$ cat src/rtl/digest_hex_tx.sv
// digest_hex_tx
//
// Prints a 256-bit digest as 64 ASCII hex characters followed by a line feed (8'h0A),
// one character per handshake with a byte-wide UART transmitter. The most significant
// nibble (hash_in[255:252]) goes out first. A configurable idle gap separates characters.
//
// Parameters
//   CHAR_DELAY  idle cycles inserted between consecutive characters (0 = no gap)
//   UPPERCASE   0: hex letters a-f, 1: hex letters A-F
//
// Ports
//   clk         single clock, all logic on the rising edge
//   reset       synchronous, active-high reset
//   hash_in     digest to print, sampled when hash_valid is seen in IDLE
//   hash_valid  single-cycle capture strobe, ignored outside IDLE
//   tx_done     from the UART: high once the current character has been shifted out
//   tx_en       request to the UART to send tx_data
//   tx_data     ASCII character presented to the UART
//   busy        high from capture until the block is back in IDLE
//   done        one-cycle pulse after the terminating LF has been sent
//   char_idx    index of the current character, 0..64 (64 is the LF)

module digest_hex_tx #(
    parameter int unsigned CHAR_DELAY = 1000,
    parameter int unsigned UPPERCASE  = 0
) (
    input  logic         clk,
    input  logic         reset,
    input  logic [255:0] hash_in,
    input  logic         hash_valid,
    input  logic         tx_done,
    output logic         tx_en,
    output logic [7:0]   tx_data,
    output logic         busy,
    output logic         done,
    output logic [6:0]   char_idx
);

    localparam logic [6:0]  LastIdx = 7'd64;
    localparam logic [7:0]  LineFeed = 8'h0A;
    // Last GAP count value; only meaningful when CHAR_DELAY is non-zero.
    localparam logic [31:0] GapLast = 32'(CHAR_DELAY - 1);

    typedef enum logic [2:0] {
        StIdle,
        StLoad,
        StWaitClr,
        StSend,
        StGap,
        StFin
    } state_e;

    state_e         state_q, state_d;
    logic [255:0]   digest_q, digest_d;
    logic [6:0]     idx_q, idx_d;
    logic [7:0]     data_q, data_d;
    logic [31:0]    gap_q, gap_d;
    logic           tx_en_q;
    logic           busy_q;
    logic           done_q;

    // Digest viewed as 64 nibbles; nibble 63 holds bits [255:252] and is printed first.
    logic [63:0][3:0] nibbles;
    logic [3:0]       cur_nibble;

    assign nibbles    = digest_q;
    assign cur_nibble = nibbles[6'd63 - idx_q[5:0]];

    function automatic logic [7:0] hex_char(input logic [3:0] n);
        logic [7:0] letter_base;
        letter_base = (UPPERCASE != 0) ? 8'h41 : 8'h61;
        if (n < 4'd10) begin
            return 8'h30 + {4'h0, n};
        end
        return letter_base + {4'h0, n} - 8'd10;
    endfunction

    // Next-state logic
    always_comb begin
        state_d  = state_q;
        digest_d = digest_q;
        idx_d    = idx_q;
        data_d   = data_q;
        gap_d    = gap_q;

        unique case (state_q)
            StIdle: begin
                if (hash_valid) begin
                    digest_d = hash_in;
                    idx_d    = 7'd0;
                    state_d  = StLoad;
                end
            end

            StLoad: begin
                data_d  = (idx_q == LastIdx) ? LineFeed : hex_char(cur_nibble);
                state_d = StWaitClr;
            end

            // A tx_done still high from the previous character must not be taken as
            // completion of this one, so wait for it to fall first.
            StWaitClr: begin
                if (!tx_done) begin
                    state_d = StSend;
                end
            end

            StSend: begin
                if (tx_done) begin
                    if (idx_q == LastIdx) begin
                        state_d = StFin;
                    end else begin
                        idx_d   = idx_q + 7'd1;
                        gap_d   = 32'd0;
                        state_d = (CHAR_DELAY == 0) ? StLoad : StGap;
                    end
                end
            end

            // gap_q counts cycles already spent here; leaving at GapLast gives exactly
            // CHAR_DELAY cycles. The counter saturates rather than wrapping.
            StGap: begin
                if (gap_q == GapLast) begin
                    gap_d   = 32'd0;
                    state_d = StLoad;
                end else if (gap_q != 32'hFFFF_FFFF) begin
                    gap_d = gap_q + 32'd1;
                end
            end

            StFin: begin
                state_d = StIdle;
            end

            default: begin
                state_d = StIdle;
            end
        endcase
    end

    // State and registered outputs. The Moore outputs are registered from state_d so
    // that they line up with the state they describe.
    always_ff @(posedge clk) begin
        if (reset) begin
            state_q  <= StIdle;
            digest_q <= '0;
            idx_q    <= '0;
            data_q   <= '0;
            gap_q    <= '0;
            tx_en_q  <= 1'b0;
            busy_q   <= 1'b0;
            done_q   <= 1'b0;
        end else begin
            state_q  <= state_d;
            digest_q <= digest_d;
            idx_q    <= idx_d;
            data_q   <= data_d;
            gap_q    <= gap_d;
            tx_en_q  <= (state_d == StSend);
            busy_q   <= (state_d != StIdle);
            done_q   <= (state_d == StFin);
        end
    end

    assign tx_en    = tx_en_q;
    assign tx_data  = data_q;
    assign busy     = busy_q;
    assign done     = done_q;
    assign char_idx = idx_q;

endmodule

$ cat config.mk
export PLATFORM = asap7
export DESIGN_NAME = digest_hex_tx
export DESIGN_NICKNAME = d
export VERILOG_FILES = /design/src/rtl/digest_hex_tx.sv
export SDC_FILE = /design/constraint.sdc
export NUM_CORES = 1
export LEC_CHECK = 0
export BUFFER_PORTS_ARGS = -buffer_cell BUFx4_ASAP7_75t_R
export CORE_ASPECT_RATIO = 0.8
export CORE_MARGIN = 3
export CORE_UTILIZATION = 55
export CORNER = TC
export CTS_CLUSTER_DIAMETER = 50
export DETAILED_ROUTE_END_ITERATION = 6
export GPL_ROUTABILITY_DRIVEN = 1
export GPL_TIMING_DRIVEN = 0
export PLACE_DENSITY = 0.76
export SLEW_MARGIN = 20
export SYNTH_ARGS = -nofsm -noshare
export SYNTH_HDL_FRONTEND = slang
export SYNTH_SLANG_ARGS = --single-unit
$ cat constraint.sdc
# times in ps, capacitances in fF
create_clock -name clk -period 705 [get_ports clk]
set_clock_uncertainty 5 [all_clocks]
set_input_delay 105.75 -clock clk [delete_from_list [all_inputs] [get_ports clk]]
set_output_delay 105.75 -clock clk [all_outputs]
set_load 3 [all_outputs]
==> load_flow_metrics.sql <==
INSERT INTO impl_metrics (metric_group, metric, value, unit) VALUES
('status', 'run_status', 'finished clean', ''),
('clock_network', 'htreeDepth', '1', ''),
('clock_network', 'insertion_delay', '89', 'ps'),
('power', 'p_per_area', '4960', 'nW/um2'),
('detailed_routing', 'vias_after_detailed_routing', '17282', ''),
('power', 'power.switching_fraction', '26.0', '%'),
('grt', 'grt_overflow_total', '0', ''),
('logic_synthesis', 'yosys.area.top_type', 'DFFHQNx1_ASAP7_75t_R', ''),
('power', 'leakagePower', '235', 'nW'),
('power', 'internal-power', '0.000930', 'W'),
('clock_network', 'post_cts_resized', '0', ''),
('grt', 'global_route_wire_length_before_repair', '9530', 'um'),
('timing', 'setup_total_negative_slack', '0', 'ps'),
('power', 'pwr-share-comb', '21.1', '%'),
('place', 'portBuffers', '276', ''),
('worst_setup_path', 'worst_ep_required_time', '594', 'ps'),
('floorplanning', 'die_width', '28.1', 'um'),
('finish', 'non_filler_instances', '2051', ''),
('timing', 'portion_of_the_clock_cycle_consumed_by_the_worst_path_in_the_final_layout', '63.6', '%'),
('clock_network', 'ctsLongestPathBuffers', '3', ''),
('detailed_routing', 'route.final.wire_length', '6840', 'um'),
('detailed_routing', 'drcViolationCount', '0', ''),
('finish', 'fin_area', '253', 'um2'),
('worst_setup_path', 'timing.critical_path.from_type', 'flip-flop', ''),
('logic_synthesis', 'synth_seq_cells', '308', ''),
('place', 'place.gp.congestion', '0.603', ''),
('power', 'netSwitchingPower', '0.000327', 'W'),
('logic_synthesis', 'synth.top_cells.by_area', 'DFFHQNx1_ASAP7_75t_R (42%), OA211x2_ASAP7_75t_R (18%), NAND2x1_ASAP7_75t_R (11%), BUFx2_ASAP7_75t_R (4.5%), OR2x2_ASAP7_75t_R (3.4%)', ''),
('flow_run', 'maxCapViolCount', '0', ''),
('timing', 'grt_setup_unrepaired', 'false', ''),
('worst_setup_path', 'cp_max_fo', '10', ''),
('timing', 'setup_ws', '257', 'ps'),
('finish', 'final_nets', '2175', ''),
('detailed_routing', 'drt_first_iter_violations', '469', ''),
('finish', 'nFillCells', '2063', ''),
('floorplanning', 'rows', '64', ''),
('grt', 'grt_use_total', '11.7', '%'),
('timing', 'tightest_slew', '106', 'ps'),
('detailed_routing', 'wl_m2', '2310', 'um'),
('timing', 'finalMaxSlewViolations', '0', ''),
('clock_network', 'cts_setup_buffers', '0', ''),
('clock_network', 'clkSlewWorstSetupHoldPaths', '21', 'ps'),
('timing', 'max_freq', '2230', 'MHz'),
('floorplanning', 'die_h', '23.7', 'um'),
('logic_synthesis', 'synth_area', '215', 'um2'),
('grt', 'grt_max_degree', '27', ''),
('logic_synthesis', 'ys_types', '41', ''),
('place', 'place.detailed.hpwl', '5190', 'um'),
('clock_network', 'clock_tree_from_tritoncts', 'built', ''),
('detailed_routing', 'drt_first_pass_iters', '4', ''),
('timing', 'slew_headroom', '66.8', '%'),
('finish', 'area_delta_synth_final', '17.9', '%'),
('timing', 'finalHoldViolCount', '0', ''),
('finish', 'drive_gt1_share', '51.1', '%'),
('floorplanning', 'design.die.area', '665', 'um2'),
('floorplanning', 'floorplan.core_area', '381', 'um2'),
('power', 'power.share.clock', '29.6', '%'),
('finish', 'final_core_utilization', '66.5', '%'),
('detailed_routing', 'wl_m4', '1220', 'um'),
('min_path', 'hold_class', 'in -> reg', ''),
('logic_synthesis', 'post_synth.cell_area_avg', '0.133', 'um2'),
('clock_network', 'post_cts_hold_buffer_count', '0', ''),
('timing', 'report.final.setup_viol', '0', ''),
('place', 'post_dp_cell_area', '247', 'um2'),
('finish', 'antenna_cells', '0', ''),
('worst_setup_path', 'worst_ep_arrival_time', '338', 'ps'),
('logic_synthesis', 'count_of_mapped_cells_out_of_synthesis', '1620', ''),
('power', 'power.share.sequential', '49.3', '%'),
('floorplanning', 'floorplan.io_pins', '278', ''),
('power', 'max-vdd-ir-drop', '3.60', 'mV'),
('logic_synthesis', 'yosys_most_used_dff', 'DFFHQNx1_ASAP7_75t_R', '');
==> synth_stat cells (4+ instances only) <==
library cell and number:
OA211x2_ASAP7_75t_R 339, DFFHQNx1_ASAP7_75t_R 308, NAND2x1_ASAP7_75t_R 279, BUFx2_ASAP7_75t_R 133, INVx1_ASAP7_75t_R 106, OR2x2_ASAP7_75t_R 83, AND2x2_ASAP7_75t_R 53, AO21x1_ASAP7_75t_R 51
OR3x1_ASAP7_75t_R 49, AND3x1_ASAP7_75t_R 34, NOR2x1_ASAP7_75t_R 22, OA21x2_ASAP7_75t_R 21, AO221x1_ASAP7_75t_R 17, AOI21x1_ASAP7_75t_R 13, AND4x1_ASAP7_75t_R 12, BUFx3_ASAP7_75t_R 11
XOR2x2_ASAP7_75t_R 11, OR5x1_ASAP7_75t_R 10, OAI21x1_ASAP7_75t_R 9, OR4x1_ASAP7_75t_R 9, AOI211x1_ASAP7_75t_R 7, XNOR2x2_ASAP7_75t_R 6, OA33x2_ASAP7_75t_R 4
==> flip-flops by register name, summed over array words and instances, names as in the netlist <==
signal and count:
digest_q 256, gap_q 32, char_idx 7, tx_data 7, state_q 3, busy 1
done 1, tx_en 1
==> cells in the final DEF (no fill, tap or decap), types with 22 or more instances in the layout <==
cell type	Yosys	layout
DFFHQNx1_ASAP7_75t_R	308	308
INVx1_ASAP7_75t_R	106	106
NOR2x1_ASAP7_75t_R	22	22
AO21x1_ASAP7_75t_R	51	51
OR3x1_ASAP7_75t_R	49	49
OA211x2_ASAP7_75t_R	339	339
NAND2x1_ASAP7_75t_R	279	279
OR2x2_ASAP7_75t_R	83	83
AND3x1_ASAP7_75t_R	34	34
BUFx2_ASAP7_75t_R	133	134
BUFx4_ASAP7_75t_R	0	276
AND2x2_ASAP7_75t_R	53	53
==> layer usage <==
metal  global-route usage (%)  vias up  share of wire [%]
M6                      0.127        0               0.19
M3                       19.7     1564                 39
M1                          -     6273                  -
M4                       6.44      267                 18
M2                       25.7     9174                 34
M7                    0.00845        -                  0
M5                       6.13        4                8.9
==> worst paths after layout <==
check,from,to,slack [ps],cells past startpoint
max,char_idx[1],char_idx[1],257,5
min,hash_in[223],digest_q[223],50,2
max reg2reg,char_idx[0],tx_data[0],263,11
min reg2reg,gap_q[31],gap_q[31],51,1
==> layout make-up <==
| class | instances | area (um2) | share of cell area, % |
|---|---|---|---|
| plain buffers | 146 | 10.9 | 4.30 |
| tie cells | 1 | 0.0437 | 0.0173 |
| well taps | 128 | 3.73 | 1.47 |
| inverters | 108 | 4.75 | 1.88 |
| flip-flops and latches | 308 | 89.8 | 35.5 |
| repair buffers | 276 | 28.2 | 11.1 |
| multi-input cells | 1057 | 109 | 43.1 |
| clock inverters | 4 | 0.321 | 0.127 |
| clock buffers | 23 | 6.25 | 2.47 |
==> logic make-up (layout without fill, tap and decap cells) <==
| group | count (synthesis) | in the layout | synth area share [%] |
|---|---|---|---|
| AOI/OAI and AO/OA | 482 | 482 | 26.4 |
| xor gates and xnor gates | 17 | 17 | 1.27 |
| buffers and inverters | 254 | 557 | 7.29 |
| DFF | 308 | 308 | 41.8 |
| other | 1 | 1 | 0.0204 |
| and+or+nand+nor | 558 | 558 | 23.2 |
==> critical path, cell delays in order, from the launching register on <==
cell                  delay [ps]
DFFHQNx1_ASAP7_75t_R          50
BUFx3_ASAP7_75t_R             29
INVx2_ASAP7_75t_R             25
BUFx2_ASAP7_75t_R             44
BUFx2_ASAP7_75t_R             52
BUFx4_ASAP7_75t_R             43
==> per-stage QoR <==
stage | power [W] | hold WS, ps
after floorplan | 0.000829 | 48.2
after global placement | 0.000897 | 50.2
after detailed placement | 0.000899 | 50.6
after CTS | 0.00126 | 48.0
after global routing | 0.00128 | 45.6
final | 0.00126 | 49.6
==> power by group through the flow <==
stage,clock (W),combinational [W],sequential (W)
after floorplan,0,0.000197,0.000632
after global placement,0,0.000260,0.000637
final,0.000371,0.000266,0.000620
after CTS,0.000371,0.000264,0.000620
after global routing,0.000385,0.000276,0.000621
after detailed placement,0,0.000262,0.000637
Note: power is estimated with default switching activity, not from simulation.
